**config.mk**
```make
export PLATFORM = ihp-sg13g2
export DESIGN_NAME = mult_rr_scheduler
export DESIGN_NICKNAME = d
export VERILOG_FILES = /design/src/rtl/mult_rr_scheduler.sv
export SDC_FILE = /design/constraint.sdc
export NUM_CORES = 1
export LEC_CHECK = 0
export BUFFER_PORTS_ARGS = -buffer_cell sg13g2_buf_2
export CORE_MARGIN = 25
export CORE_UTILIZATION = 50
export DETAILED_ROUTE_END_ITERATION = 16
export GPL_TIMING_DRIVEN = 0
export PLACE_DENSITY = 0.74
export SYNTH_ARGS = -nofsm -noshare
export SYNTH_HDL_FRONTEND = slang
export SYNTH_SLANG_ARGS = --single-unit
```
**constraint.sdc**
```tcl
create_clock -name clk -period 4 [get_ports clk]
set_input_delay 0.8 -clock clk [delete_from_list [all_inputs] [get_ports clk]]
set_output_delay 0.8 -clock clk [all_outputs]
set_load 0.03 [all_outputs]
```
**src/rtl/mult_rr_scheduler.sv**
```systemverilog
// ---------------------------------------------------------------------------
// mult_rr_scheduler
//   Round-robin scheduler that shares one signed fixed-point multiplier
//   between N_REQ requesters. The winning operand pair is captured into
//   operand registers and drives the multiplier for one full settle cycle.
//   The scaled product is then returned on a single response channel,
//   tagged with the requester index, under valid/ready backpressure.
//
// Ports:
//   clk            clock
//   arst_n_in      asynchronous active-low reset (synchronous release)
//   req_valid_in   per-requester operand valid
//   req_ready_out  per-requester accept, one-hot on the winner or zero
//   req_a_in       packed operand A, requester i in slice i
//   req_b_in       packed operand B, requester i in slice i
//   rsp_valid_out  result valid
//   rsp_ready_in   result consumer ready
//   rsp_id_out     index of the requester owning the result
//   rsp_data_out   (a*b) >>> OUT_SCALE, truncated to OUT_WIDTH
//   grant_cnt_out  per-requester 16-bit saturating grant counters
//
// Optional feature: define MULT_SCHED_GRANT_CNT_EN to build the grant
// counters; otherwise grant_cnt_out is tied to zero.
// ---------------------------------------------------------------------------

// Shared multiplier: full signed product, arithmetic shift, truncation.
module mult_rr_scheduler_mul #(
    parameter int A_WIDTH   = 16,
    parameter int B_WIDTH   = 16,
    parameter int OUT_WIDTH = A_WIDTH + B_WIDTH,
    parameter int OUT_SCALE = 16
) (
    input  logic signed [A_WIDTH-1:0]   op_a,
    input  logic signed [B_WIDTH-1:0]   op_b,
    output logic signed [OUT_WIDTH-1:0] prod
);
    localparam int P_WIDTH = A_WIDTH + B_WIDTH;

    logic signed [P_WIDTH-1:0] full_s;
    logic signed [P_WIDTH-1:0] shifted_s;

    assign full_s    = P_WIDTH'(op_a) * P_WIDTH'(op_b);
    // Arithmetic shift floors toward minus infinity.
    assign shifted_s = full_s >>> OUT_SCALE;
    assign prod      = OUT_WIDTH'(shifted_s);
endmodule

module mult_rr_scheduler #(
    parameter int N_REQ     = 4,
    parameter int A_WIDTH   = 16,
    parameter int B_WIDTH   = 16,
    parameter int OUT_WIDTH = A_WIDTH + B_WIDTH,
    parameter int OUT_SCALE = 16,
    parameter int ID_WIDTH  = (N_REQ > 1) ? $clog2(N_REQ) : 1
) (
    input  logic                     clk,
    input  logic                     arst_n_in,
    input  logic [N_REQ-1:0]         req_valid_in,
    output logic [N_REQ-1:0]         req_ready_out,
    input  logic [N_REQ*A_WIDTH-1:0] req_a_in,
    input  logic [N_REQ*B_WIDTH-1:0] req_b_in,
    output logic                     rsp_valid_out,
    input  logic                     rsp_ready_in,
    output logic [ID_WIDTH-1:0]      rsp_id_out,
    output logic [OUT_WIDTH-1:0]     rsp_data_out,
    output logic [N_REQ*16-1:0]      grant_cnt_out
);

    typedef enum logic [1:0] {
        ST_IDLE   = 2'd0,
        ST_SETTLE = 2'd1,
        ST_RESP   = 2'd2
    } state_t;

    state_t                       state_r;
    state_t                       state_nxt_s;
    logic [ID_WIDTH-1:0]          rr_ptr_r;
    logic [ID_WIDTH-1:0]          id_r;
    logic signed [A_WIDTH-1:0]    op_a_r;
    logic signed [B_WIDTH-1:0]    op_b_r;
    logic                         rsp_valid_r;
    logic [ID_WIDTH-1:0]          rsp_id_r;
    logic [OUT_WIDTH-1:0]         rsp_data_r;

    logic                         win_valid_s;
    logic [ID_WIDTH-1:0]          win_idx_s;
    logic [ID_WIDTH:0]            cand_s;
    logic [A_WIDTH-1:0]           sel_a_s;
    logic [B_WIDTH-1:0]           sel_b_s;
    logic                         can_accept_s;
    logic                         transfer_s;
    logic signed [OUT_WIDTH-1:0]  prod_s;

    // Single multiplier, fed only from the operand registers.
    mult_rr_scheduler_mul #(
        .A_WIDTH  (A_WIDTH),
        .B_WIDTH  (B_WIDTH),
        .OUT_WIDTH(OUT_WIDTH),
        .OUT_SCALE(OUT_SCALE)
    ) u_mul (
        .op_a(op_a_r),
        .op_b(op_b_r),
        .prod(prod_s)
    );

    // Round-robin search starting just after the last granted requester.
    always_comb begin
        win_valid_s = 1'b0;
        win_idx_s   = '0;
        cand_s      = '0;
        for (int k = 1; k <= N_REQ; k++) begin
            cand_s = {1'b0, rr_ptr_r} + (ID_WIDTH+1)'(k);
            if (cand_s >= (ID_WIDTH+1)'(N_REQ)) begin
                cand_s = cand_s - (ID_WIDTH+1)'(N_REQ);
            end else begin
                cand_s = cand_s;
            end
            if (!win_valid_s && req_valid_in[cand_s[ID_WIDTH-1:0]]) begin
                win_valid_s = 1'b1;
                win_idx_s   = cand_s[ID_WIDTH-1:0];
            end else begin
                win_valid_s = win_valid_s;
            end
        end
    end

    // Operand mux for the current winner.
    always_comb begin
        sel_a_s = '0;
        sel_b_s = '0;
        for (int i = 0; i < N_REQ; i++) begin
            if (ID_WIDTH'(i) == win_idx_s) begin
                sel_a_s = req_a_in[i*A_WIDTH +: A_WIDTH];
                sel_b_s = req_b_in[i*B_WIDTH +: B_WIDTH];
            end else begin
                sel_a_s = sel_a_s;
            end
        end
    end

    // Next-state logic and accept window; reset gates the ready path so
    // nothing is granted while the block is held in reset.
    always_comb begin
        state_nxt_s  = state_r;
        can_accept_s = 1'b0;
        case (state_r)
            ST_IDLE: begin
                can_accept_s = arst_n_in;
                if (win_valid_s) begin
                    state_nxt_s = ST_SETTLE;
                end else begin
                    state_nxt_s = ST_IDLE;
                end
            end
            ST_SETTLE: begin
                state_nxt_s = ST_RESP;
            end
            ST_RESP: begin
                can_accept_s = arst_n_in & rsp_ready_in;
                if (!rsp_ready_in) begin
                    state_nxt_s = ST_RESP;
                end else if (win_valid_s) begin
                    state_nxt_s = ST_SETTLE;
                end else begin
                    state_nxt_s = ST_IDLE;
                end
            end
            default: begin
                state_nxt_s = ST_IDLE;
            end
        endcase
    end

    assign transfer_s = can_accept_s & win_valid_s;

    // One-hot ready on the winner while an accept is possible.
    always_comb begin
        if (transfer_s) begin
            req_ready_out = {{(N_REQ-1){1'b0}}, 1'b1} << win_idx_s;
        end else begin
            req_ready_out = '0;
        end
    end

    // FSM state register.
    always_ff @(posedge clk or negedge arst_n_in) begin
        if (!arst_n_in) begin
            state_r <= ST_IDLE;
        end else begin
            state_r <= state_nxt_s;
        end
    end

    // Operand capture, priority pointer and response registers.
    always_ff @(posedge clk or negedge arst_n_in) begin
        if (!arst_n_in) begin
            op_a_r      <= '0;
            op_b_r      <= '0;
            id_r        <= '0;
            rr_ptr_r    <= ID_WIDTH'(N_REQ - 1);
            rsp_valid_r <= 1'b0;
            rsp_id_r    <= '0;
            rsp_data_r  <= '0;
        end else begin
            if (transfer_s) begin
                op_a_r   <= sel_a_s;
                op_b_r   <= sel_b_s;
                id_r     <= win_idx_s;
                rr_ptr_r <= win_idx_s;
            end
            if (state_r == ST_SETTLE) begin
                rsp_valid_r <= 1'b1;
                rsp_id_r    <= id_r;
                rsp_data_r  <= prod_s;
            end else if ((state_r == ST_RESP) && rsp_ready_in) begin
                // Drops for the settle cycle when a new request is taken.
                rsp_valid_r <= 1'b0;
            end
        end
    end

    assign rsp_valid_out = rsp_valid_r;
    assign rsp_id_out    = rsp_id_r;
    assign rsp_data_out  = rsp_data_r;

`ifdef MULT_SCHED_GRANT_CNT_EN
    logic [15:0] cnt_r [N_REQ];

    // Saturating per-requester grant counters.
    always_ff @(posedge clk or negedge arst_n_in) begin
        if (!arst_n_in) begin
            for (int i = 0; i < N_REQ; i++) begin
                cnt_r[i] <= 16'h0000;
            end
        end else begin
            for (int i = 0; i < N_REQ; i++) begin
                if (transfer_s && (win_idx_s == ID_WIDTH'(i)) &&
                    (cnt_r[i] != 16'hFFFF)) begin
                    cnt_r[i] <= cnt_r[i] + 16'h0001;
                end
            end
        end
    end

    // Pack counters onto the output bus.
    always_comb begin
        grant_cnt_out = '0;
        for (int i = 0; i < N_REQ; i++) begin
            grant_cnt_out[i*16 +: 16] = cnt_r[i];
        end
    end
`else
    assign grant_cnt_out = '0;
`endif

endmodule
```
After elaboration in Yosys (flattened, before gate mapping)
Cells that the tools add are included.
{ "op_classes": {"mux": 35, "n_lt_le_gt_ge": 8, "shifts": 1, "n_reduce_logical": 10, "n_div": 0, "n_eq_ne": 5, "n_addsub": 8, "n_mul": 1, "n_bitwise": 2} }
{ "ops": {"columns": ["cell", "n"], "rows": [
  ["$mux 16", 8],
  ["$mul 16x16->32", 1],
  ["$mux 2", 9],
  ["$ge 3x3->1 const B", 4],
  ["$lt 2x3->1 const B", 4],
  ["$mux 1", 11],
  ["$bmux 1 s2", 4],
  ["$sub 2x1->2 const B", 4],
  ["$add 2x2->3 const B", 2],
  ["$pmux 2 s3", 1],
  ["$eq 2x2->1 const A", 2],
  ["$logic_and 1x1->1", 4],
  ["$logic_not 2->1", 2],
  ["$mux 4", 1],
  ["$shl 1x2->4 const A", 1],
  ["$add 2x1->3 const B", 1],
  ["$add 2x3->3 const B", 1],
  ["$logic_not 1->1", 3],
  ["$and 1x1->1", 2],
  ["$eq 1x2->1 const A", 1],
  ["$eq 2x1->1 const B", 1],
  ["$eq 2x2->1 const B", 1],
  ["$pmux 1 s2", 1],
  ["$reduce_bool 2->1", 1]
]} }
{ "word_totals": {"rom_bits": 0, "regBits": 57, "n_memories": 0, "ramBits": 0, "latchBits": 0, "wordCells": 78, "input_bits": 135} }

Depth between registers and ports, before layout
Gate-level depths: netlist of the first run.
{ "depth": {"ltp_word": 20, "ltp_mapped": 32, "depth_no_buf": 23} }

Modules after synthesis
Synthesis of the first run repeated with hierarchy kept, for this count alone.
{ "hier_totals": {"hier_cells": 2815, "hier_area_um2": 31801.1} }
{ "modules_own_cells": {"columns": ["mod", "cells_each", "seq_area_each_um2", "n_inst", "area_per_inst_um2"], "rows": [
  ["mult_rr_scheduler_mul", 2319, 0.0, 1, 23871.6],
  ["mult_rr_scheduler", 496, 3576.2, 1, 7929.5]
]} }

Least setup slack after synthesis of the first run
Ideal clock, no wire load.
{ "synth_timing": {"path_type": "register to register", "startpoint": "reg op_b_r[1]", "endpoint": "reg rsp_data_r[14], in the netlist rsp_data_out[14]", "path_slack_ns": 0.274, "required_ns": 3.874, "synth_period_minus_slack_ns": 3.726, "arrival_ns": 3.599, "setup_ns": 0.126, "path_stages_with_launch": 29, "path_cell_list": "dfrbpq_1 -> buf_2 -> buf_4 -> xnor2_1 -> mux2_1 -> buf_1 -> mux2_1 -> buf_1 -> xnor2_1 -> a21oi_1 -> a22oi_1 -> buf_1 -> and2_1 -> a221oi_1 -> buf_2 -> a221oi_1 -> nor4_1 -> xnor2_1 -> xnor2_1 -> nor4_1 -> nand2b_1 -> a221oi_1 -> o21ai_1 -> a21o_1 -> a221oi_1 -> nor2_1 -> o21ai_1 -> xnor2_1 -> o21ai_1"} }
{ "synth_via": {"elab_chain_cells": 1} }
{ "synth_rtl": {"columns": ["element", "line_no", "rtl"], "rows": [
  ["start, declared", "80", "logic signed [B_WIDTH-1:0] op_b_r;"],
  ["start signal, assigned", "207", "op_b_r <= sel_b_s;"],
  ["$mul 16x16->32", "42", "assign full_s = P_WIDTH'(op_a) * P_WIDTH'(op_b);"],
  ["end signal, assigned", "214", "rsp_data_r <= prod_s;"],
  ["end, declared", "83", "logic [OUT_WIDTH-1:0] rsp_data_r;"]
]} }
Every way passes these cells.
A chain may end at the register's enable or synchronous reset.

Worst setup path in the final report of the first run
{ "layout_timing": {"startpoint": "reg op_a_r[9]", "endpoint": "reg, netlist name rsp_data_out[15]"} }
{ "layout_via": {"elab_chain_cells": 1} }
{ "layout_rtl": {"columns": ["element", "line_no", "rtl"], "rows": [
  ["start, declared", "79", "logic signed [A_WIDTH-1:0] op_a_r;"],
  ["start signal, assigned", "206", "op_a_r <= sel_a_s;"],
  ["$mul 16x16->32", "42", null]
]} }
Every way passes these cells.

==> flow_summary_export.csv, run 1 <==
group,metric,value,unit
routing,post-route-drc-count,0,
routing,wl_per_cell,30.1,um
run_status,outcome,"finished, violations left",
global_route,gr-total-overflow,0,
setup_path,cp-end-kind,"flop",
clock_tree,numCtsBuffers,17,
place,place_ws,-1780,ps
floorplanning,core-area,64600,um^2
sta,min_period,4600,ps
setup_path,worst-path-buf-inv,13,
sta,hold_viol,0,
global_route,antenna_found_initial,0,
synth,netlist-cell-type-count,37,
setup_path,slowest_stage,"mux2_2",
final_layout,diodes,0,
final_layout,final_nets,3697,
sta,totalNegativeSetupSlack,-3280,ps
sta,clock_skew,8.39,ps
run_status,violations,"fanout limit, setup timing",
clock_tree,clk_latency,300,ps
synth,synth_area_leader_cell,"xnor2_1",
synth,synthTopCellsByCount,"442 x nand2_1, 347 x xnor2_1, 290 x o21ai_1, 257 x buf_1, 165 x a21oi_1",
worst_hold_path,holdCritPathClass,"flop to flop",
synth,synthCells,2875,
sta,setup_ws,-603,ps
floorplanning,start_util,50.5,%
floorplanning,rows,67,
global_route,grt_max_degree,17,
floorplanning,ios,238,
setup_path,cpMostUsedCell,"a221oi_1",
floorplanning,die_area,93300,um^2
synth,synthMostInstantiatedCell,"nand2_1",
setup_path,critPathMaxFanout,8,
floorplanning,die_w,305,um
setup_path,slowest_delay,240,ps
clock_tree,cts_tree,"built",
sta,fin_crit_sh,115,%
setup_path,cp.arrival,4780,ps
synth,synth.area.top_cells,"xnor2_1 15%, nand2_1 9.8%, dfrbpq_1 8.6%",
synth,synth_ff_type,"dfrbpq_1",
clock_tree,cts-root-buf,"buf_8",
routing,initialDrtViolationCount,2471,
flow_run,maxCapViolations,0,
floorplanning,taps,0,
final_layout,area_growth,27.0,%
place,placed_cell_area,35700,um^2
setup_path,worstSetupStartpointType,"flop",
routing,antenna_left,0,
sta,relSlewSlack,81.6,%
setup_path,critical_path_class,"flop to flop",
sta,fmax,0.217,GHz
global_route,grt_util_all_layers,14.0,%
clock_tree,h-tree-depth,4,
routing,vias,23960,
sta,setup_viol,11,
clock_tree,cts_num_sinks,57,
final_layout,fillers,3321,
synth,yosys_warnings,1,
clock_tree,cts_buffer_depth,2,
place,gp_congestion,0.633,
routing,wirelength,108000,um
global_route,grt_pass1_wl,154000,um
synth,synth_area,32600,um^2
routing,first_pass_iters,5,
sta,slew_viol_final,0,
global_route,grt_pass1_vias,21624,
setup_path,crit_required,4170,ps
synth,synth_top_cell_area_share,15.4,%
clock_tree,cts_hold_buf,0,
sta,rsz0062_at_grt,"true",
clock_tree,clkTransAtPathRegs,30,ps
sta,drv_fanout,1,
final_layout,drive_gt1_share,17.5,%
synth,yosysSeqAreaShare,8.56,%
floorplanning,die_h,305,um
place,post-dp-hpwl,80000,um
sta,tightest_slew,461,ps
synth,synth-seq-cells,57,
routing,viasPerCell,6.72,
place,port_buffers,173,
synth,avgSynthCellArea,11.3,um^2
setup_path,path_delay_family,"buffers and inverters",
final_layout,postLayoutCellArea,41400,um^2
==> timing repair <==
| item | in CTS | in global routing |
|---|---|---|
| gates resized for setup | 386 | 69 |
| endpoints found under the hold margin | 0 | 0 |
| setup endpoints to repair | 16 | 14 |
| setup buffers | 214 | 80 |
| pin swaps | 183 | 142 |
==> per-stage QoR <==
step / hold slack (ps) / instances / utilization, %
floorplan: 270 / 2938 / -
global placement: 273 / 3111 / 53.7
detailed placement: 275 / 3260 / 55.3
CTS: 284 / 3491 / 62.7
global route: 298 / 3567 / 64.2
finish: 280 / 3567 / 64.2
==> area by class of cell <==
type,instances,area (um^2),area share [%]
Buffer,383,4610,11.1
Clock buffer,17,749,1.81
Clock inverter,7,38.1,0.0920
Inverter,68,374,0.902
Multi-Input combinational cell,2356,25900,62.6
Sequential cell,57,2800,6.77
Tie cell,64,464,1.12
Timing Repair Buffer,615,6460,15.6
==> sequential cells by signal, indices dropped and copies added, names as in the netlist <==
| name | count |
|---|---|
| op_b_r | 16 |
| op_a_r | 16 |
| rsp_valid_out | 1 |
| rsp_id_out | 2 |
| rsp_data_out | 16 |
| rr_ptr_r | 2 |
| state_r | 2 |
| id_r | 2 |
==> worst reg2reg max path, delay by kind of cell, from the launching register on <==
family                 cells  stage delay (ps)
XOR/XNOR                   4              560
multiplexers               1              240
buffers and inverters     13             1510
AND/OR/NAND/NOR            6              560
AO/OA/AOI/OAI             11             1410
flip-flops                 1              170
==> layout by cell type (no fill, tap or decap), drive strengths merged, types with 69 or more instances in the layout <==
cell type,netlist,routed
xnor2,347,347
a22oi,88,88
nor2,158,158
nand2,448,448
nand3,82,82
buf,393,1015
o21ai,290,290
xor2,134,134
a21oi,166,166
and2,78,78
inv,68,75
a21o,69,69
==> cells by family after synthesis <==
group | share of synthesized area (%)
and+or+nand+nor | 30.5
xor gates and xnor gates | 21.4
AOI/OAI and AO/OA | 20.6
buffers and inverters | 13.4
muxes | 5.52
other | 0.0223
DFF | 8.56
==> worst paths after layout <==
path	from	endpoint	depth (start not counted)	slack (ps)
hold reg to reg	rsp_data_out[9]	rsp_data_out[9]	2	280
hold / removal	rsp_data_out[9]	rsp_data_out[9]	2	280
setup reg to reg	op_a_r[9]	rsp_data_out[15]	35	-600
max in group asynchronous	arst_n_in	op_a_r[4]	4	2580
setup / recovery	op_a_r[9]	rsp_data_out[15]	35	-600
min in group asynchronous	arst_n_in	rsp_data_out[10]	2	890
==> metal layers <==
metal   GRT usage (%)  wire (um)  up-vias
Metal5          0.180       1540        -
Metal2           32.7      46800    10767
Metal3           21.8      44400     1963
Metal1              -          -    11083
Metal4           2.84      14700      147
Power of run 1 is left out: the tool's default activity adds up to more than one toggle a clock period on the data nets, which glitch-free logic cannot reach.
==> run 2, diff against run 1 <==
--- a/config.mk
+++ b/config.mk
@@ -11,6 +11,7 @@
 export DETAILED_ROUTE_END_ITERATION = 16
 export GPL_TIMING_DRIVEN = 0
 export PLACE_DENSITY = 0.74
+export RECOVER_POWER = 100
 export SYNTH_ARGS = -nofsm -noshare
 export SYNTH_HDL_FRONTEND = slang
 export SYNTH_SLANG_ARGS = --single-unit
==> run 2 against run 1 <==
  * The run still ends with fanout limit, setup timing unresolved
  * Global-route usage is the same
  * Sequential share of layout area is essentially flat
  * Clock skew grew 5.4 ps
  * Sequential cell count is the same
  * Clock-buffer cell count is the same
  * Cell area shrank 0.18%
  * Utilization shrank 0.12 points
  * Routed wire length is essentially flat
  * Cell count is the same
  * Register-to-register slack lost 20 ps
  * Via count is essentially flat
  * Non-clock buffer count is the same
==> flow_summary_export.csv, run 2 (synthesized netlist as in run 1, its figures left out) <==
group,metric,value,unit
run_status,outcome,"finished, violations left",
run_status,violations,"fanout limit, setup timing",
routing,first_pass_iters,5,
sta,setup_viol,11,
setup_path,cpMostUsedCell,"a221oi_1",
global_route,grt_pass1_vias,21624,
clock_tree,cts_hold_buf,0,
sta,fmax,0.216,GHz
place,gp_congestion,0.633,
floorplanning,core-area,64600,um^2
sta,min_period,4620,ps
routing,vias,23983,
clock_tree,numCtsBuffers,17,
place,dp.cells,3260,
final_layout,area_growth,26.8,%
routing,wirelength,108000,um
setup_path,slowest_stage,"mux2_2",
setup_path,worstSetupStartpointType,"flop",
routing,wl_per_cell,30.2,um
routing,viasPerCell,6.72,
global_route,grt_max_degree,17,
global_route,grt_pass1_wl,154000,um
floorplanning,die_area,93300,um^2
clock_tree,cts_tree,"built",
final_layout,fin_cells,3567,
place,port_buffers,173,
setup_path,cp.arrival,4790,ps
sta,hold_viol,0,
global_route,gr-total-overflow,0,
clock_tree,clk_latency,310,ps
setup_path,cp-end-kind,"flop",
sta,rsz0062_at_grt,"true",
sta,slew_viol_final,0,
sta,clock_skew,13.8,ps
global_route,antenna_found_initial,0,
floorplanning,die_w,305,um
sta,tightest_slew,444,ps
final_layout,drive_gt1_share,16.4,%
setup_path,worst-path-buf-inv,13,
clock_tree,cts-root-buf,"buf_8",
place,post-dp-hpwl,80000,um
floorplanning,ios,238,
sta,drv_fanout,1,
sta,setup_ws,-620,ps
setup_path,critPathMaxFanout,8,
routing,antenna_left,0,
sta,relSlewSlack,82.3,%
floorplanning,rows,67,
final_layout,layout_commonest_cell,"buf_1",
final_layout,fin_util,64.1,%
clock_tree,cts_num_sinks,57,
floorplanning,taps,0,
floorplanning,die_h,305,um
final_layout,final_nets,3697,
final_layout,postLayoutCellArea,41400,um^2
clock_tree,h-tree-depth,4,
sta,fin_crit_sh,115,%
setup_path,critical_path_class,"flop to flop",
floorplanning,start_util,50.5,%
worst_hold_path,holdCritPathClass,"flop to flop",
place,placed_cell_area,35700,um^2
setup_path,slowest_delay,240,ps
setup_path,path_delay_family,"buffers and inverters",
flow_run,maxCapViolations,0,
clock_tree,clkTransAtPathRegs,30,ps
final_layout,diodes,0,
final_layout,layout_common_cells,"544 x buf_1, 404 x nand2_1, 347 x xnor2_1, 290 x o21ai_1, 263 x buf_2",
setup_path,crit_required,4170,ps
global_route,grt_util_all_layers,14.0,%
clock_tree,cts_buffer_depth,2,
routing,initialDrtViolationCount,2504,
routing,post-route-drc-count,0,
sta,totalNegativeSetupSlack,-3280,ps
-- run 2: cell count changes in the layout (fill, tap and decap cells not counted) --
| cell | previous run | this run |
|---|---|---|
| buf_2 | 304 | 263 |
| buf_1 | 503 | 544 |
-- run 2: final timing paths --
check	from	end	slack, ps	depth (start not counted)
setup / recovery	op_a_r[9]	rsp_data_out[15]	-620	35
hold / removal	rsp_data_out[9]	rsp_data_out[9]	280	2
setup reg to reg	op_a_r[9]	rsp_data_out[15]	-620	35
hold reg to reg	rsp_data_out[9]	rsp_data_out[9]	280	2
max in group asynchronous	arst_n_in	op_a_r[4]	2550	4
min in group asynchronous	arst_n_in	rsp_data_out[10]	930	2
-- run 2: cell type report --
class / instances / area (um^2)
Multi-Input combinational cell: 2356 / 25900
Fill cell: 3346 / 23200
Timing Repair Buffer: 615 / 6380
Buffer: 383 / 4610
Sequential cell: 57 / 2800
Clock buffer: 17 / 749
Tie cell: 64 / 464
Inverter: 68 / 374
Clock inverter: 7 / 38.1
-- run 2: repair_timing --
| action | in CTS | in global routing |
|---|---|---|
| setup buffers | 214 | 80 |
| pin swaps | 183 | 142 |
| endpoints found under the setup margin | 16 | 14 |
| resized for setup | 386 | 69 |
| endpoints found under the hold margin | 0 | 0 |
-- run 2: through the flow --
step / worst slack [ps] / hold slack (ps)
floorplan: 274 / 270
detailed placement: -1780 / 275
CTS: -356 / 284
global placement: -970 / 273
finish: -620 / 279
global route: -928 / 296
-- run 2: worst min-delay path: stages, from the launching register on --
cell and delay, ps:
dfrbpq_1 170, nand2_1 30, o21ai_1 40
-- run 2: per-layer routing --
metal	wire length [um]	vias to the layer above	global-route usage, %
Metal1	-	11083	-
Metal3	44200	1962	21.8
Metal2	46600	10741	32.7
Metal5	1800	-	0.180
Metal4	15000	197	2.84
Power of run 2 is left out for the same reason.
==> run 3, diff against run 2 <==
--- a/config.mk
+++ b/config.mk
@@ -5,13 +5,14 @@
 export SDC_FILE = /design/constraint.sdc
 export NUM_CORES = 1
 export LEC_CHECK = 0
-export BUFFER_PORTS_ARGS = -buffer_cell sg13g2_buf_2
 export CORE_MARGIN = 25
 export CORE_UTILIZATION = 50
 export DETAILED_ROUTE_END_ITERATION = 16
+export DONT_BUFFER_PORTS = 1
 export GPL_TIMING_DRIVEN = 0
-export PLACE_DENSITY = 0.74
+export PLACE_DENSITY = 0.7
 export RECOVER_POWER = 100
+export SLEW_MARGIN = 40
 export SYNTH_ARGS = -nofsm -noshare
 export SYNTH_HDL_FRONTEND = slang
 export SYNTH_SLANG_ARGS = --single-unit
==> run 3 against run 2 <==
  * Critical endpoint unchanged
  * Via count is 6.7% lower
  * Utilization fell by 3.1 points
  * Cell count decreased by 6.4%
  * The run still ends with fanout limit, setup timing unresolved
  * Cell area decreased by 4.9%
  * Sequential share of layout area rose by 0.36 points
  * Global-route usage shrank 0.96 points
  * Clock skew down 4.6 ps
  * Setup slack worse by 40 ps
  * Sequential cell count unchanged
==> flow_summary_export.csv, run 3 (synthesized netlist as in run 1, its figures left out) <==
group,metric,value,unit
sta,hold_viol,0,
clock_tree,clk_latency,300,ps
setup_path,setup.worst_path.end,"rsp_data_out[15]",
floorplanning,taps,0,
clock_tree,clkTransAtPathRegs,30,ps
place,dp.cells,3075,
sta,fin_crit_sh,116,%
sta,drv_fanout,1,
worst_hold_path,holdCritPathClass,"flop to flop",
final_layout,postLayoutCellArea,39400,um^2
routing,first_pass_iters,6,
floorplanning,die_area,93300,um^2
setup_path,cp-end-kind,"flop",
setup_path,crit_required,4160,ps
floorplanning,die_w,305,um
global_route,antenna_found_initial,0,
clock_tree,cts-root-buf,"buf_8",
routing,initialDrtViolationCount,2426,
final_layout,multi_input_area,26000,um^2
run_status,violations,"fanout limit, setup timing",
setup_path,crit_path_start,"op_a_r[8]",
sta,tightest_slew,679,ps
routing,route.metal4.wl,11900,um
place,port_buffers,0,
final_layout,diodes,0,
routing,post-route-drc-count,0,
floorplanning,ios,238,
sta,min_period,4660,ps
setup_path,cp.arrival,4820,ps
setup_path,ff2ff_setup_slack,-660,ps
sta,setup_ws,-660,ps
final_layout,layout_commonest_cell,"buf_1",
clock_tree,cts_tree,"built",
clock_tree,numCtsBuffers,17,
routing,antenna_left,0,
setup_path,worstSetupStartpointType,"flop",
routing,wl_per_cell,29.9,um
routing,drt-metal2-wl,44100,um
final_layout,fin_cells,3338,
setup_path,slowest_delay,250,ps
setup_path,worstReg2RegStart,"op_a_r[8]",
final_layout,regArea,2810,um^2
final_layout,area_growth,20.7,%
clock_tree,h-tree-depth,4,
final_layout,final_nets,3468,
setup_path,r2r_end,"rsp_data_out[15]",
floorplanning,start_util,50.5,%
flow_run,maxCapViolations,0,
sta,rsz0062_at_grt,"true",
final_layout,fillers,3511,
sta,slew_viol_final,0,
routing,wirelength,99700,um
global_route,grt_max_degree,59,
run_status,outcome,"finished, violations left",
sta,relSlewSlack,72.9,%
global_route,grt_pass1_vias,20206,
routing,vias,22381,
global_route,grt_util_all_layers,13.1,%
global_route,grt_pass1_wl,143000,um
sta,setup_viol,11,
floorplanning,die_h,305,um
clock_tree,cts_buffer_depth,2,
routing,viasPerCell,6.70,
final_layout,drive_gt1_share,13.5,%
setup_path,reg2reg_depth,33,
global_route,gr-total-overflow,0,
place,placed_cell_area,34100,um^2
sta,clock_skew,9.15,ps
setup_path,critPathMaxFanout,8,
final_layout,layout_common_cells,"455 x buf_1, 406 x nand2_1, 347 x xnor2_1, 290 x o21ai_1, 152 x nor2_1",
sta,fmax,0.215,GHz
setup_path,slowest_stage,"o21ai_1",
setup_path,critical_path_class,"flop to flop",
floorplanning,core-area,64600,um^2
floorplanning,rows,67,
routing,wl_metal3,42700,um
place,post-dp-hpwl,77400,um
clock_tree,cts_num_sinks,57,
place,gp_congestion,0.660,
[run 3: cell count changes in the layout (fill, tap and decap cells not counted), moves of 3 or more]
| cell | delta |
|---|---|
| dfrbpq_1 | -3 |
| buf_8 | -7 |
| buf_1 | -89 |
| dfrbpq_2 | +3 |
| buf_2 | -131 |
[run 3: worst min path at each step]
stage | start | endpoint | slack (ps) | cells after the start
after detailed placement | id_r[1] | id_r[1] | 300 | 2
final | state_r[1] | rsp_valid_out | 310 | 1
after floorplan | state_r[1] | rsp_valid_out | 270 | 1
after global routing | id_r[1] | id_r[1] | 330 | 2
after CTS | state_r[1] | rsp_valid_out | 310 | 1
after global placement | state_r[1] | rsp_valid_out | 300 | 1
[run 3: metal layers]
metal | share of wire [%] | vias up | GRT usage (%)
Metal2 | 44 | 10034 | 30.5
Metal1 | - | 10599 | -
Metal5 | 1.0 | - | 0.312
Metal3 | 43 | 1637 | 20.8
Metal4 | 12 | 111 | 1.72
[run 3: timing repair]
item,CTS,global route
setup endpoints to repair,16,14
pin swaps,144,106
hold buffers,0,0
gates resized for setup,331,122
setup buffers,179,81
[run 3: cell type report]
class                           count  area share [%]
Buffer                            382            11.4
Clock buffer                       17            1.90
Clock inverter                      7          0.0968
Inverter                           68           0.959
Multi-Input combinational cell   2356            66.0
Sequential cell                    57            7.14
Tie cell                           64            1.18
Timing Repair Buffer              387            11.4
[run 3: worst max-delay path: cells and delay by family (launching register included)]
family / cells / cell delay (ps)
muxes: 1 / 200
xor gates and xnor gates: 5 / 770
DFF: 1 / 190
and+or+nand+nor: 3 / 360
buffers and inverters: 10 / 1020
AOI/OAI and AO/OA: 14 / 1960
[run 3: per-stage QoR]
step | util, % | setup slack [ps] | setup TNS, ps | hold WS [ps]
finish | 61.0 | -660 | -3780 | 306
global route | 61.0 | -882 | -7500 | 328
CTS | 58.8 | -385 | -1710 | 311
detailed placement | 52.8 | -1820 | -19750 | 304
global placement | 51.2 | -1000 | -7110 | 295
floorplan | - | 274 | 0 | 270
Power of run 3 is left out for the same reason.
